<file path="config.mk">
export PLATFORM = ihp-sg13g2
export DESIGN_NAME = alu_exec_controller
export DESIGN_NICKNAME = d
export VERILOG_FILES = /design/src/rtl/alu_exec_pkg.sv /design/src/rtl/alu_exec_controller_shift_add_multiplier.sv /design/src/rtl/alu_exec_controller.sv
export SDC_FILE = /design/constraint.sdc
export NUM_CORES = 1
export LEC_CHECK = 0
export ABC_AREA = 1
export BUFFER_PORTS_ARGS = -buffer_cell sg13g2_buf_2
export CAP_MARGIN = 20
export CELL_PAD_IN_SITES_DETAIL_PLACEMENT = 1
export CELL_PAD_IN_SITES_GLOBAL_PLACEMENT = 1
export CORE_AREA = 24 24 126 129
export CTS_BUF_LIST = sg13g2_buf_4 sg13g2_buf_8 sg13g2_buf_16
export CTS_CLUSTER_SIZE = 8
export DETAILED_ROUTE_END_ITERATION = 10
export DIE_AREA = 0 0 150 153
export PLACE_DENSITY = 0.81
export SLEW_MARGIN = 20
export SYNTH_ARGS = -nofsm -noshare
export SYNTH_HDL_FRONTEND = slang
export SYNTH_SLANG_ARGS = --single-unit
</file>
<file path="constraint.sdc">
create_clock -name clk -period 4.1 [get_ports clk]
set_clock_uncertainty 0.2 [all_clocks]
set_input_delay 0.41 -clock clk [delete_from_list [all_inputs] [get_ports clk]]
set_output_delay 0.41 -clock clk [all_outputs]
set_load 0.005 [all_outputs]
</file>
<file path="src/rtl/alu_exec_pkg.sv">
// Shared types and constants for the ALU execute controller.
// Op codes, FSM states, flag bit positions and the one-hot op decoder.
package alu_exec_pkg;

    typedef enum logic [2:0] {
        OP_ADD,
        OP_MUL,
        OP_SUB,
        OP_AND,
        OP_XOR,
        OP_ILL
    } op_e;

    typedef enum logic [1:0] {
        S_IDLE,
        S_MUL,
        S_DONE
    } state_e;

    // Bit positions inside the {N,V,C,Z} flag vector
    localparam int FLG_Z = 0;
    localparam int FLG_C = 1;
    localparam int FLG_V = 2;
    localparam int FLG_N = 3;

    // Button codes as seen on op_onehot = {X,N,S,M}
    localparam logic [3:0] CODE_ADD = 4'b0000;
    localparam logic [3:0] CODE_MUL = 4'b0001;
    localparam logic [3:0] CODE_SUB = 4'b0010;
    localparam logic [3:0] CODE_AND = 4'b0100;
    localparam logic [3:0] CODE_XOR = 4'b1000;

    // Map a button pattern to an operation; anything unexpected is illegal
    function automatic op_e op_decode(input logic [3:0] code);
        op_e op;
        case (code)
            CODE_ADD: op = OP_ADD;
            CODE_MUL: op = OP_MUL;
            CODE_SUB: op = OP_SUB;
            CODE_AND: op = OP_AND;
            CODE_XOR: op = OP_XOR;
            default:  op = OP_ILL;
        endcase
        return op;
    endfunction

endpackage

</file>
<file path="src/rtl/alu_exec_controller_shift_add_multiplier.sv">
// Iterative unsigned shift-add multiplier, one partial product per step.
// o_product is the accumulator value that the current step produces, so the
// caller can capture the full product on the same edge as the final step.
module shift_add_multiplier #(
    parameter int WIDTH = 4
) (
    input  logic                 clk,
    input  logic                 i_load,
    input  logic                 i_step,
    input  logic [WIDTH-1:0]     i_a,
    input  logic [WIDTH-1:0]     i_b,
    output logic [2*WIDTH-1:0]   o_product,
    output logic                 o_last
);

    localparam int CW = (WIDTH > 1) ? $clog2(WIDTH) : 1;

    logic [2*WIDTH-1:0] r_acc;
    logic [2*WIDTH-1:0] r_mcand;
    logic [WIDTH-1:0]   r_mplier;
    logic [CW-1:0]      r_cnt;
    logic [2*WIDTH-1:0] w_acc_nxt;

    // Add the shifted multiplicand when the current multiplier bit is set
    always_comb begin
        w_acc_nxt = r_acc + (r_mplier[0] ? r_mcand : '0);
    end

    // Load operands, then shift one multiplier bit per step
    always_ff @(posedge clk) begin
        if (i_load) begin
            r_acc    <= '0;
            r_mcand  <= (2*WIDTH)'(i_a);
            r_mplier <= i_b;
            r_cnt    <= '0;
        end else if (i_step) begin
            r_acc    <= w_acc_nxt;
            r_mcand  <= r_mcand << 1;
            r_mplier <= r_mplier >> 1;
            r_cnt    <= r_cnt + 1'b1;
        end
    end

    assign o_product = w_acc_nxt;
    assign o_last    = (r_cnt == CW'(WIDTH - 1));

endmodule

</file>
<file path="src/rtl/alu_exec_controller.sv">
// ALU execute controller: captures operands, runs add/sub/and/xor in one
// cycle and multiply over WIDTH cycles, and registers result plus {N,V,C,Z}.
// Optional macro ALU_EXEC_ACC_EN adds acc_mode, which takes operand B from
// the low half of the previous result for chained operations.
module alu_exec_controller
    import alu_exec_pkg::*;
#(
    parameter int WIDTH  = 4,
    parameter int SENS_W = 2
) (
    input  logic                 clk,
    input  logic                 reset_n,
    input  logic [WIDTH-1:0]     spi_data,
    input  logic                 spi_valid,
    input  logic [SENS_W-1:0]    sensor_b,
    input  logic [3:0]           op_onehot,
    input  logic                 start,
`ifdef ALU_EXEC_ACC_EN
    input  logic                 acc_mode,
`endif
    output logic                 busy,
    output logic                 done,
    output logic                 op_error,
    output logic [WIDTH-1:0]     operand_a,
    output logic [2*WIDTH-1:0]   result,
    output logic [3:0]           flags
);

    state_e               r_state;
    logic [WIDTH-1:0]     r_a;
    logic [2*WIDTH-1:0]   r_result;
    logic [3:0]           r_flags;
    logic                 r_busy;
    logic                 r_done;
    logic                 r_op_error;

    op_e                  w_op;
    logic [WIDTH-1:0]     w_b;
    logic [WIDTH:0]       w_sum;
    logic [WIDTH:0]       w_diff;
    logic [WIDTH-1:0]     w_alu_lo;
    logic                 w_alu_c;
    logic                 w_alu_v;
    logic [3:0]           w_alu_flags;
    logic [3:0]           w_mul_flags;
    logic                 w_mul_load;
    logic                 w_mul_step;
    logic [2*WIDTH-1:0]   w_mul_product;
    logic                 w_mul_last;

    assign w_op = op_decode(op_onehot);

`ifdef ALU_EXEC_ACC_EN
    assign w_b = acc_mode ? r_result[WIDTH-1:0] : WIDTH'(sensor_b);
`else
    assign w_b = WIDTH'(sensor_b);
`endif

    // Operand A register follows every SPI strobe, even mid-operation
    always_ff @(posedge clk) begin
        if (!reset_n) begin
            r_a <= '0;
        end else if (spi_valid) begin
            r_a <= spi_data;
        end
    end

    // Single-cycle ALU path and its flags, evaluated on the live operands
    always_comb begin
        w_sum    = {1'b0, r_a} + {1'b0, w_b};
        w_diff   = {1'b0, r_a} - {1'b0, w_b};
        w_alu_lo = '0;
        w_alu_c  = 1'b0;
        w_alu_v  = 1'b0;
        case (w_op)
            OP_ADD: begin
                w_alu_lo = w_sum[WIDTH-1:0];
                w_alu_c  = w_sum[WIDTH];
                w_alu_v  = (r_a[WIDTH-1] == w_b[WIDTH-1]) &&
                           (w_sum[WIDTH-1] != r_a[WIDTH-1]);
            end
            OP_SUB: begin
                // The extra top bit of the difference is the borrow (A < B)
                w_alu_lo = w_diff[WIDTH-1:0];
                w_alu_c  = w_diff[WIDTH];
                w_alu_v  = (r_a[WIDTH-1] != w_b[WIDTH-1]) &&
                           (w_diff[WIDTH-1] != r_a[WIDTH-1]);
            end
            OP_AND:  w_alu_lo = r_a & w_b;
            OP_XOR:  w_alu_lo = r_a ^ w_b;
            default: w_alu_lo = '0;
        endcase
        w_alu_flags        = '0;
        w_alu_flags[FLG_Z] = (w_alu_lo == '0);
        w_alu_flags[FLG_C] = w_alu_c;
        w_alu_flags[FLG_V] = w_alu_v;
        w_alu_flags[FLG_N] = w_alu_lo[WIDTH-1];
    end

    // Multiply flags: carry means the product spilled into the upper half
    always_comb begin
        w_mul_flags        = '0;
        w_mul_flags[FLG_Z] = (w_mul_product == '0);
        w_mul_flags[FLG_C] = (w_mul_product[2*WIDTH-1:WIDTH] != '0);
        w_mul_flags[FLG_V] = 1'b0;
        w_mul_flags[FLG_N] = w_mul_product[2*WIDTH-1];
    end

    assign w_mul_load = (r_state == S_IDLE) && start && (w_op == OP_MUL);
    assign w_mul_step = (r_state == S_MUL);

    shift_add_multiplier #(
        .WIDTH (WIDTH)
    ) u_mul (
        .clk       (clk),
        .i_load    (w_mul_load),
        .i_step    (w_mul_step),
        .i_a       (r_a),
        .i_b       (w_b),
        .o_product (w_mul_product),
        .o_last    (w_mul_last)
    );

    // Control FSM with registered handshake, result and flags
    always_ff @(posedge clk) begin
        if (!reset_n) begin
            r_state    <= S_IDLE;
            r_result   <= '0;
            r_flags    <= '0;
            r_busy     <= 1'b0;
            r_done     <= 1'b0;
            r_op_error <= 1'b0;
        end else begin
            r_done     <= 1'b0;
            r_op_error <= 1'b0;
            case (r_state)
                S_IDLE: begin
                    if (start) begin
                        if (w_op == OP_ILL) begin
                            r_op_error <= 1'b1;
                        end else if (w_op == OP_MUL) begin
                            r_busy  <= 1'b1;
                            r_state <= S_MUL;
                        end else begin
                            r_result <= (2*WIDTH)'(w_alu_lo);
                            r_flags  <= w_alu_flags;
                            r_done   <= 1'b1;
                            r_state  <= S_DONE;
                        end
                    end
                end
                S_MUL: begin
                    if (w_mul_last) begin
                        r_result <= w_mul_product;
                        r_flags  <= w_mul_flags;
                        r_busy   <= 1'b0;
                        r_done   <= 1'b1;
                        r_state  <= S_DONE;
                    end
                end
                S_DONE: begin
                    r_state <= S_IDLE;
                end
                default: begin
                    r_busy  <= 1'b0;
                    r_state <= S_IDLE;
                end
            endcase
        end
    end

    assign busy      = r_busy;
    assign done      = r_done;
    assign op_error  = r_op_error;
    assign operand_a = r_a;
    assign result    = r_result;
    assign flags     = r_flags;

endmodule

</file>
# Yosys cells after proc, flatten, opt, wreduce, memory -nomap -nowiden

Index checks and enable logic that the tools add are counted.

Register bits after elaboration: 41
Bits of input ports: 14
Output and inout port bits: 19
Word-level logic and storage cells: 90

$add $sub $neg: 4
Equality and inequality tests: 19
Muxes and demuxes: 35
Bitwise gates (word level): 4
Reduce and logical (&&, ||, !) cells: 16

Operators with widths:

| kind                                                | count |
|---|---|
| two-way mux 8 bit                                   | 5 |
| two-way mux 4 bit                                   | 6 |
| one-hot mux 4 bit (4 select lines)                  | 1 |
| one-hot mux 8 bit (2 select lines)                  | 1 |
| one-hot mux 3 bit (5 select lines)                  | 1 |
| two-way mux 2 bit                                   | 6 |
| AND reduction 5 bit                                 | 2 |
| two-way mux 1 bit                                   | 9 |
| adder 8 bit                                         | 1 |
| zero test 4 bit                                     | 2 |
| zero test 8 bit                                     | 1 |
| != test 2 bit, second input constant                | 4 |
| one-hot mux 4 bit (2 select lines)                  | 1 |
| equality test 3 x 2 -> 1 bit, second input constant | 2 |
| equality test 3 bit, second input constant          | 2 |
| one-hot mux 1 bit (2 select lines)                  | 3 |
| AND reduction 3 bit                                 | 2 |
| adder 4 x 2 -> 5 bit                                | 1 |
| subtractor 4 x 2 -> 5 bit                           | 1 |
| AND 4 x 2 -> 4 bit                                  | 1 |
| equality test 2 bit, second input constant          | 2 |
| equality test 4 x 1 -> 1 bit, second input constant | 1 |
| equality test 4 x 2 -> 1 bit, second input constant | 1 |
| equality test 4 x 3 -> 1 bit, second input constant | 1 |
| other kinds (15)                                    | 21 |

# Logic depth before layout (Yosys ltp)

Gate-level depths: netlist of run 1.

Word-level depth: 9
Mapped depth: 17
Depth with buffers taken out: 17

# Cells and area by module

A second synthesis of run 1 with hierarchy kept.

Cell total of the unflattened synthesis: 311
Area total of the unflattened synthesis: 4,363.1 µm²

Modules (own cells, without submodules):

| module               | instances | cells each | area each (µm²) | sequential area each (µm²) |
|---|---|---|---|---|
| alu_exec_controller  | 1         | 170        | 2,265.9         | 1,028.8 |
| shift_add_multiplier | 1         | 141        | 2,097.2         | 1,077.8 |

# Least setup slack after synthesis of run 1

OpenSTA, ideal clock, no wires.

Path type: input -> register
Start: in sensor_b[1]
End: reg r_flags[0], in the netlist flags[0]
Setup time: 0.124 ns
Data arrival time: 1.284 ns
Data required time: 3.776 ns
Path slack: 2.493 ns
Cell stages on the path: 13
Buffers on the path: 0
Cell sequence: nand2_1 > inv_1 > nor2_1 > a21oi_1 > a21oi_1 > inv_1 > nor2_1 > o21ai_1 > nand2_1 > nand3b_1 > nor3_1 > a21oi_1 > a21oi_1

Word-level cells in the longest chain between the ends: 7
Elaborated cells on any way between the ends: 10
Those cells by class: add/sub: 2; mux: 5; bitwise: 2; reduce/logical: 1

RTL lines:

| element                                                 | RTL line                   | source |
|---|---|---|
| start: declaration                                      | alu_exec_controller.sv:15  | `input logic [SENS_W-1:0] sensor_b,` |
| subtractor 4 x 2 -> 5 bit, or another cell as far along | alu_exec_controller.sv:71  | `w_diff = {1'b0, r_a} - {1'b0, w_b};` |
| one-hot mux 4 bit (4 select lines) *                    | alu_exec_controller.sv:75  | `case (w_op)` |
| zero test 4 bit *                                       | alu_exec_controller.sv:94  | `w_alu_flags[FLG_Z] = (w_alu_lo == '0);` |
| two-way mux 4 bit *                                     | alu_exec_controller.sv:141 | `end else if (w_op == OP_MUL) begin` |
| two-way mux 4 bit *                                     | alu_exec_controller.sv:139 | `if (w_op == OP_ILL) begin` |
| two-way mux 4 bit *                                     | alu_exec_controller.sv:138 | `if (start) begin` |
| one-hot mux 4 bit (2 select lines) *                    | alu_exec_controller.sv:136 | `case (r_state)` |
| end signal: assignment                                  | alu_exec_controller.sv:146 | `r_flags <= w_alu_flags;` |
| end signal: assignment                                  | alu_exec_controller.sv:155 | `r_flags <= w_mul_flags;` |
| end: declaration                                        | alu_exec_controller.sv:32  | `logic [3:0] r_flags;` |

Every way passes the cells marked *; elsewhere a longest branch is shown, timed or not. The select of a mux whose other input is x is not followed.
A chain may end at the register's enable or synchronous reset.

# Final worst setup path of run 1

Start: reg u_mul.r_mplier[0]
End: reg r_flags[1], in the netlist flags[1]

Word-level cells in the longest chain between the ends: 5

RTL lines:

| element                            | RTL line                                       | source |
|---|---|---|
| start: declaration                 | alu_exec_controller_shift_add_multiplier.sv:20 | `logic [WIDTH-1:0] r_mplier;` |
| start signal: assignment           | alu_exec_controller_shift_add_multiplier.sv:34 | `r_mplier <= i_b;` |
| start signal: assignment           | alu_exec_controller_shift_add_multiplier.sv:39 | `r_mplier <= r_mplier >> 1;` |
| two-way mux 8 bit                  | alu_exec_controller_shift_add_multiplier.sv:26 | `w_acc_nxt = r_acc + (r_mplier[0] ? r_mcand : '0);` |
| adder 8 bit                        | alu_exec_controller_shift_add_multiplier.sv:26 |  |
| nonzero test 4 bit                 | alu_exec_controller.sv:104                     | `w_mul_flags[FLG_C] = (w_mul_product[2*WIDTH-1:WIDTH] != '0);` |
| two-way mux 4 bit                  | alu_exec_controller.sv:153                     | `if (w_mul_last) begin` |
| one-hot mux 4 bit (2 select lines) | alu_exec_controller.sv:136                     |  |

No other way between the ends. The select of a mux whose other input is x is not followed.

==> results of run 1 <==
==> worst max-delay path: cells and delay by family, from the launching register on <==
family                    cells  cell delay [ns]
and+or+nand+nor              12             0.93
DFF                           1             0.28
AOI/OAI and AO/OA             2             0.25
xor gates and xnor gates      1             0.10
==> kinds of logic after synthesis <==
kind of cell           synth area share [%]
other                                0.1787
buffers and inverters                 6.166
flip-flops                            49.47
AND/OR/NAND/NOR                       24.04
XOR/XNOR                              2.860
AO/OA/AOI/OAI                         17.29
==> registers in the layout (all words and copies together), names as in the netlist <==
name / cells
operand_a: 4
flags: 4
op_error: 1
u_mul.r_acc: 8
u_mul.r_mcand: 8
done: 1
busy: 1
r_state: 2
result: 8
u_mul.r_cnt: 2
u_mul.r_mplier: 2
==> metal layers <==
metal / vias up / track usage [%] / part of all wire, %
Metal3: 16 / 8.185 / 43
Metal2: 949 / 14.43 / 56
Metal4: 0 / 0 / 0.55
Metal1: 1113 / - / -
Metal5: - / 0 / 0
==> power by group through the flow <==
stage                     logic (mW)  clock network (mW)  registers [mW]
after global routing           0.190               0.208           0.684
after global placement         0.158                   0           0.681
after CTS                      0.166               0.191           0.677
after detailed placement       0.164                   0           0.684
after floorplan                0.125                   0           0.671
final                          0.166               0.185           0.677
==> per-stage QoR <==
step / util [%] / setup WS (ns) / hold WS [ns] / cells / power, mW
2_1_floorplan: - / 2.493 / 0.07350 / 324 / 0.7954
3_3_place_gp: 44.95 / 2.217 / 0.09346 / 360 / 0.8387
3_5_place_dp: 44.95 / 2.163 / 0.1006 / 360 / 0.8476
4_1_cts: 46.58 / 2.223 / 0.1128 / 376 / 1.033
5_1_grt: 46.58 / 2.062 / 0.1088 / 376 / 1.082
6_report: 46.58 / 2.226 / 0.1064 / 376 / 1.028
==> cell usage after synthesis <==
cell type	instances	share of area [%]
xor2_1	6	2.1
nand2b_1	6	1.3
buf_1	7	1.3
o21ai_1	28	6.3
inv_1	35	4.7
nand3_1	19	4.2
dfrbpq_1	41	49
nand2_2	10	2.7
a21oi_1	41	9.2
nor2b_1	6	1.3
tiehi	1	0.18
nand3b_1	3	0.94
a221oi_1	3	1.1
buf_2	1	0.22
nor4_1	1	0.27
nor3_1	9	2.0
nand4_1	1	0.27
nor2_1	25	4.5
and2_1	1	0.22
xnor2_1	2	0.71
nand2_1	35	6.3
a22oi_1	3	0.80
==> area by class of cell <==
cell class                      count  share of cell area (%)
Sequential cell                    41                   41.52
Multi-Input combinational cell    199                   37.10
Timing Repair Buffer               44                   7.802
Tie cell                           41                   6.152
Inverter                           35                   3.938
Clock buffer                        9                   2.701
Clock inverter                      7                  0.7877
==> final timing paths <==
| check | start | end | depth (start not counted) |
|---|---|---|---|
| setup / recovery | u_mul.r_mplier[0]$_DFFE_PP_ | flags[1]$_SDFFE_PN0P_ | 15 |
| hold / removal | busy$_SDFFE_PN0P_ | busy$_SDFFE_PN0P_ | 2 |
| setup reg to reg | u_mul.r_mplier[0]$_DFFE_PP_ | flags[1]$_SDFFE_PN0P_ | 15 |
| hold reg to reg | busy$_SDFFE_PN0P_ | busy$_SDFFE_PN0P_ | 2 |
==> impl_metrics.toml, run 1 <==
[outcome]
status = "finished clean"

[sta]
max_freq_mhz = 533.7
slew_headroom_pct = 89.04
fin_crit_ns = 1.874
setup_viol = 0
worstMarginPinSlew_ns = 0.2747
rsz0062_at_grt = "false"
slew_viol_final = 0
hold_violations = 0
fanout_violations = 0
setup_tns_ns = 0
fin_crit_sh_pct = 45.70

[floorplan]
start_util_pct = 39.10
die_x_um = 150
io_pins = 33
design.core.area_um2 = 10390
die_area_um2 = 22950
n_tap_cell = 0
fp-row-count = 27
die_h_um = 153

[logic_synthesis]
synth_cell_types = 22
yosysSeqAreaShare_pct = 49.47
synth_seq_cells = 41
syn_avg_cell_area_um2 = 14.30
synth_cells = 284
synth_warnings = 1
syn-cell-area_um2 = 4061

[placed_design]
place_area_um2 = 4668
dp_hpwl_um = 6930
place_congestion = 0.4741
port_buffers = 32

[pwr]
p_clk_share_pct = 18.0
switching_share_pct = 22.85
powerDensity_nw_per_um2 = 212.5
switchingPower_mw = 0.2350
combinationalPowerShare_pct = 16.2
leakagePower_nw = 327.0
pwr-share-seq_pct = 65.8
p_int_mw = 0.7928
peakVddDrop_v = 0.001832

[final_layout]
fin_area_um2 = 4837
antennaDiodeCount = 0
area_growth_syn_to_layout_pct = 19.12
multi_input_area_um2 = 1794
layout_common_cells = "inv_1, a21oi_1, dfrbpq_1, tiehi, nand2_1"
drive_gt1_share_pct = 13.56
layout.nets = 385
seq_area_um2 = 2009
fill_cells = 765
final_common_cell = "inv_1"

[cts]
numCtsBuffers = 9
postCtsSetupRepairBufs = 0
post_cts_resized = 0
clock_latency_ns = 0.23
cts.path.max_buffers = 2
htree_levels = 3
clk_pin_slew_ns = 0.04
cts_root_buf = "buf_4"
postCtsHoldBufs = 0
tritoncts = "built"
cts.sinks = 41

[critical_path]
crit_path_top_delay_cell = "dfrbpq_1"
cpPeakStageDelay_ns = 0.28
required_ns = 4.01
worst-setup-path-type = "register to register"
start_kind = "register"
reg2reg_slack_ns = 2.23
cp_max_fo = 8
endpoint_kind = "register"
crit_arrival_ns = 1.78
cp_common_cell = "nand2_2"
path_cells = "nand3_1 > o21ai_1 > nand2_1 > nand2_2 > nand2_2 > nand2_2 > nand2_2 > nand2_2 > nand2_2 > nand2_2 > xor2_1 > nor2b_1 > nand3_1 > nand2_1 > a21oi_1"

[route]
dr.pass1.iters = 4
avgViaCountPerCell = 5.527
wl_metal2_um = 4811
wl_per_cell_um = 22.74
routed_wl_um = 8551
drc = 0
metal3RoutedLength_um = 3691
vias = 2078
dr_wl_metal4_um = 47
drtIter0Drc = 82
ant_nets = 0

[flow_run]
cap_violations = 0

[worst_hold_path]
hold_path.class = "register to register"

[global_route]
grt_pass1_wl_um = 14190
track_usage_pct = 5.498
grt_start_max_net_pins = 9
grt-ovfl-total = 0
grt_pass1_vias = 2222
antenna_found_initial = 0
No activity file was read; power rests on OpenSTA's default activity.
==> run 2, diff against run 1 <==
--- a/config.mk
+++ b/config.mk
@@ -5,17 +5,17 @@
 export SDC_FILE = /design/constraint.sdc
 export NUM_CORES = 1
 export LEC_CHECK = 0
-export ABC_AREA = 1
+export ABC_AREA = 0
 export BUFFER_PORTS_ARGS = -buffer_cell sg13g2_buf_2
 export CAP_MARGIN = 20
 export CELL_PAD_IN_SITES_DETAIL_PLACEMENT = 1
 export CELL_PAD_IN_SITES_GLOBAL_PLACEMENT = 1
-export CORE_AREA = 24 24 126 129
+export CORE_AREA = 24 24 133 136
 export CTS_BUF_LIST = sg13g2_buf_4 sg13g2_buf_8 sg13g2_buf_16
 export CTS_CLUSTER_SIZE = 8
 export DETAILED_ROUTE_END_ITERATION = 10
-export DIE_AREA = 0 0 150 153
-export PLACE_DENSITY = 0.81
+export DIE_AREA = 0 0 157 160
+export PLACE_DENSITY = 0.82
 export SLEW_MARGIN = 20
 export SYNTH_ARGS = -nofsm -noshare
 export SYNTH_HDL_FRONTEND = slang
==> constraint.sdc (replaced) <==
create_clock -name clk -period 1.6 [get_ports clk]
set_clock_uncertainty 0.2 [all_clocks]
set_input_delay 0.16 -clock clk [delete_from_list [all_inputs] [get_ports clk]]
set_output_delay 0.16 -clock clk [all_outputs]
set_load 0.005 [all_outputs]
==> run 2 against run 1 <==
Net effect: the run now ends with setup timing unresolved; core utilization grew 5.6 points; total power rose to 3.1 times the previous value; register-to-register slack lost 2.5 ns; flip-flop and latch count is the same; sequential power increased to 2.6 times the previous value; critical path type unchanged; critical endpoint is now flags[3]$_SDFFE_PN0P_.
==> impl_metrics.toml, run 2 <==
[final_layout]
final_util_pct = 52.20
layout.nets = 472
antennaDiodeCount = 0
drive_gt1_share_pct = 16.85
layout_common_cells = "buf_1, nand2_1, buf_2"
final_common_cell = "buf_1"
area_growth_syn_to_layout_pct = 30.73

[route]
dr.pass1.iters = 7
avgViaCountPerCell = 5.570
ant_nets = 0
drtIter0Drc = 169
metal3RoutedLength_um = 4315
dr_wl_metal4_um = 251
vias = 2579
drc = 0
routed_wl_um = 10970
wl_per_cell_um = 23.69
wl_metal2_um = 6385

[logic_synthesis]
synth_warnings = 1
synth_flop_cell = "dfrbpq_1"
synth_most_common_cell = "nand2_1"
syn_avg_cell_area_um2 = 14.62
synth.area.top_cells = "dfrbpq_1, nand2_1, nor2_1, a21oi_1, o21ai_1"
yosysSeqAreaShare_pct = 43.62
synth_cells = 315
yosys.area.top_type = "dfrbpq_1"
syn-cell-area_um2 = 4605
synth_top_area_share_pct = 43.62
synth_seq_cells = 41
ys_top_cells_by_count = "nand2_1, dfrbpq_1, nor2_1, a21oi_1, o21ai_1"
synth_cell_types = 32

[global_route]
track_usage_pct = 6.044
grt-ovfl-total = 0
antenna_found_initial = 0
grt_start_max_net_pins = 9
grt_pass1_wl_um = 17400
grt_pass1_vias = 2707

[pwr]
powerDensity_nw_per_um2 = 533.4
leakagePower_nw = 322.1
peakVddDrop_v = 0.006599

[flow_run]
cap_violations = 0

[floorplan]
n_tap_cell = 0
die_area_um2 = 25120
die_h_um = 160
io_pins = 33
die_x_um = 157
start_util_pct = 39.93
design.core.area_um2 = 11530
fp-row-count = 28

[sta]
fanout_violations = 0
setup_viol = 10
hold_violations = 0
fin_crit_ns = 1.870
setup_tns_ns = -1.635
final.setup.worst_slack_ns = -0.2701
rsz0062_at_grt = "true"
worstMarginPinSlew_ns = 0.2701
slew_headroom_pct = 89.23
fin_crit_sh_pct = 116.9
slew_viol_final = 0
max_freq_mhz = 534.7

[cts]
cts.path.max_buffers = 2
cts.sinks = 41
cts_root_buf = "buf_4"
htree_levels = 3
clk_pin_slew_ns = 0.05
clock_latency_ns = 0.22
numCtsBuffers = 9
tritoncts = "built"

[critical_path]
worst-setup-path-type = "register to register"
start_kind = "register"
required_ns = 1.49
crit_arrival_ns = 1.76
cp_max_fo = 3
endpoint_kind = "register"

[outcome]
status = "finished with violations"
violations = "setup timing"

[placed_design]
place_congestion = 0.5105
dp_hpwl_um = 8262
port_buffers = 32
post-place-ws_ns = -0.2908

[worst_hold_path]
hold_path.class = "input pin to register"
==> run 2: layout make-up <==
class	instances	area, µm²
Fill cell	844	5512
Sequential cell	41	2023
Clock inverter	7	38.10
Tie cell	41	297.6
Timing Repair Buffer	105	981.6
Inverter	14	76.20
Clock buffer	9	130.6
Multi-Input combinational cell	246	2473
==> run 2: logic make-up (layout without fill, tap and decap cells) <==
group,Yosys count,in the layout,synth area share [%]
buffers and inverters,27,135,4.098
DFF,41,41,43.62
and+or+nand+nor,151,151,28.17
other,1,41,0.1576
xor gates and xnor gates,25,25,7.881
AOI/OAI and AO/OA,66,66,14.06
muxes,4,4,2.010
==> run 2: worst paths after layout <==
| kind | startpoint | endpoint | slack [ns] | depth (start not counted) |
|---|---|---|---|---|
| hold reg to reg | u_mul.r_mplier[1]$_SDFFCE_PN0P_ | u_mul.r_mplier[1]$_SDFFCE_PN0P_ | 0.10 | 2 |
| setup / recovery | u_mul.r_mcand[1]$_DFFE_PP_ | flags[3]$_SDFFE_PN0P_ | -0.27 | 9 |
| hold / removal | reset_n | done$_SDFF_PN0_ | 0.02 | 3 |
| setup reg to reg | u_mul.r_mcand[1]$_DFFE_PP_ | flags[3]$_SDFFE_PN0P_ | -0.27 | 9 |
==> run 2: layer usage <==
| layer | part of all wire [%] | global-route usage [%] | up-vias |
|---|---|---|---|
| Metal1 | - | - | 1357 |
| Metal2 | 58 | 16.09 | 1160 |
| Metal3 | 39 | 8.806 | 59 |
| Metal4 | 2.3 | 0 | 3 |
| Metal5 | 0.15 | 0 | - |
==> run 2: critical path: stages (launching register included) <==
cell and delay [ns]:
dfrbpq_2 0.20, a22oi_1 0.12, nor4_2 0.22, nor3_2 0.09
nor3_2 0.18, mux2_1 0.15, nand4_1 0.17, xor2_1 0.22
nor2_1 0.09, o21ai_1 0.10
==> run 2: power breakdown <==
part	total (mW)	internal [mW]	switching (mW)
sequential	1.78	1.65	0.133
combinational	0.950	0.423	0.526
clock	0.478	0.220	0.257
==> run 2: timing repair <==
action                                 CTS  global route
hold buffers                            13             1
resized for setup                       12            17
setup buffers                            7             9
pin swaps                               10            12
setup endpoints to repair               10            13
endpoints found under the hold margin    8             1
==> run 2: stage by stage <==
step	power (mW)	hold slack [ns]	cell area (µm²)	std cells
2_1_floorplan	2.333	0.04500	4903	355
3_3_place_gp	2.568	0.08326	5460	423
3_5_place_dp	2.605	0.09075	5460	423
4_1_cts	3.158	0.0005601	5920	458
5_1_grt	3.392	0.009008	6020	463
6_report	3.211	0.01751	6020	463
==> run 3, diff against run 2 <==
--- a/config.mk
+++ b/config.mk
@@ -15,6 +15,7 @@
 export CTS_CLUSTER_SIZE = 8
 export DETAILED_ROUTE_END_ITERATION = 10
 export DIE_AREA = 0 0 157 160
+export HOLD_SLACK_MARGIN = 0.05
 export PLACE_DENSITY = 0.82
 export SLEW_MARGIN = 20
 export SYNTH_ARGS = -nofsm -noshare
==> run 3 against run 2 <==
Net effect: the run still ends with setup timing unresolved; total power rose by 0.26%; largest power group unchanged; critical path depth did not move; routed wire length is essentially flat; highest routed layer is now Metal4; via count is 1.1% lower; clock power shrank 0.8%; worst setup slack improved by 0.028 ns; register-to-register slack improved by 0.03 ns; fmax increased by 1.5%.
==> impl_metrics.toml, run 3 (synthesis gave the netlist of run 2 again) <==
[outcome]
status = "finished with violations"
violations = "setup timing"

[final_layout]
stdcell_count = 464
area_growth_syn_to_layout_pct = 31.68
layout.nets = 473
drive_gt1_share_pct = 17.46
antennaDiodeCount = 0
final_util_pct = 52.58
layout_common_cells = "buf_1, nand2_1, buf_2"
final_common_cell = "buf_1"
fin_area_um2 = 6064

[pwr]
powerDensity_nw_per_um2 = 530.9
peakVddDrop_v = 0.006816
leakagePower_nw = 320.3

[global_route]
grt_pass1_wl_um = 17280
antenna_found_initial = 0
grt-ovfl-total = 0
grt_start_max_net_pins = 9
track_usage_pct = 5.989
grt_pass1_vias = 2717

[route]
routed_wl_um = 10960
metal3RoutedLength_um = 4291
drc = 0
ant_nets = 0
wl_metal2_um = 6416
dr.pass1.iters = 4
drtIter0Drc = 181
vias = 2551
wl_per_cell_um = 23.63
avgViaCountPerCell = 5.498
dr_wl_metal4_um = 257

[critical_path]
required_ns = 1.50
r2r_end = "flags[0]$_SDFFE_PN0P_"
cpPeakStageDelay_ns = 0.22
reg2reg_slack_ns = -0.24
crit_arrival_ns = 1.75
path_cells = "a22oi_1 > nor4_2 > nor3_2 > nor3_2 > mux2_1 > nand4_1 > xor2_1 > nor3_2 > a21o_1"
endpoint_kind = "register"
start_kind = "register"
worst_r2r_path_depth = 9
timing.rr.start = "u_mul.r_mcand[1]$_DFFE_PP_"
crit_path_top_delay_cell = "nor4_2"
cp_max_fo = 3
cp_common_cell = "nor3_2"
worst-setup-path-type = "register to register"

[sta]
slew_viol_final = 0
hold_violations = 0
worstMarginPinSlew_ns = 0.2916
slew_headroom_pct = 88.37
fin_crit_ns = 1.842
final.setup.worst_slack_ns = -0.2420
fin_crit_sh_pct = 115.1
rsz0062_at_grt = "true"
setup_viol = 10
fanout_violations = 0
max_freq_mhz = 542.9

[placed_design]
post-place-ws_ns = -0.2908
port_buffers = 32
place_area_um2 = 5460
dp_hpwl_um = 8262
dp.cells = 423
place_congestion = 0.5105

[worst_hold_path]
min-delay-start = "start"
hold_path.class = "input pin to register"
hold_depth = 6
holdPathEnd = "op_error$_SDFF_PN0_"

[floorplan]
start_util_pct = 39.93
die_x_um = 157
design.core.area_um2 = 11530
io_pins = 33
die_area_um2 = 25120
n_tap_cell = 0
die_h_um = 160
fp-row-count = 28

[cts]
tritoncts = "built"
numCtsBuffers = 9
cts.path.max_buffers = 2
clock_latency_ns = 0.23
htree_levels = 3
cts.sinks = 41
cts_root_buf = "buf_4"
clk_pin_slew_ns = 0.04

[flow_run]
cap_violations = 0
run 3: area by class of cell:
cell class	instances	area, µm²
clock buffers	9	130.6
clock inverters	7	38.10
tie cells	41	297.6
flip-flops and latches	41	2023
repair buffers	106	1022
inverters	14	78.02
multi-input cells	246	2475
fillers	839	5469
run 3: worst max path at each step:
stage,from,to,depth (start not counted)
3_5_place_dp,u_mul.r_mcand[1]$_DFFE_PP_,flags[0]$_SDFFE_PN0P_,9
3_3_place_gp,u_mul.r_mcand[1]$_DFFE_PP_,flags[0]$_SDFFE_PN0P_,9
2_1_floorplan,u_mul.r_mcand[3]$_DFFE_PP_,flags[0]$_SDFFE_PN0P_,10
5_1_grt,u_mul.r_acc[3]$_SDFFE_PP0P_,flags[3]$_SDFFE_PN0P_,10
4_1_cts,u_mul.r_acc[1]$_SDFFE_PP0P_,flags[0]$_SDFFE_PN0P_,9
6_report,u_mul.r_mcand[1]$_DFFE_PP_,flags[0]$_SDFFE_PN0P_,9
run 3: worst max-delay path: cells and delay by family, from the launching register on:
| family | cells | cell delay, ns |
|---|---|---|
| AO/OA/AOI/OAI | 2 | 0.25 |
| XOR/XNOR | 1 | 0.18 |
| flip-flops | 1 | 0.20 |
| multiplexers | 1 | 0.15 |
| AND/OR/NAND/NOR | 5 | 0.76 |
run 3: per-layer routing:
metal | vias up | track usage (%) | share of wire, %
Metal5 | - | 0 | 0
Metal1 | 1360 | - | -
Metal2 | 1149 | 15.86 | 59
Metal4 | 0 | 0 | 2.3
Metal3 | 42 | 8.792 | 39
run 3: stage by stage:
step	hold slack, ns	power, mW	setup TNS [ns]
after floorplan	0.04500	2.333	-0.4608
after global placement	0.08326	2.568	-1.073
after detailed placement	0.09075	2.605	-1.925
after CTS	0.07865	3.162	-1.676
after global routing	0.1014	3.405	-3.224
final	0.09590	3.219	-1.548
run 3: where the power goes:
group	switching, mW	internal, mW
logic	0.527	0.434
registers	0.134	1.65
clock network	0.253	0.220
total	0.914	2.30
run 3: timing repair:
action | 4_1_cts | 5_1_grt
hold buffers | 16 | 0
setup endpoints to repair | 10 | 16
endpoints found under the hold margin | 13 | 0
gates resized for setup | 12 | 23
pin swaps | 10 | 10
setup buffers | 7 | 9
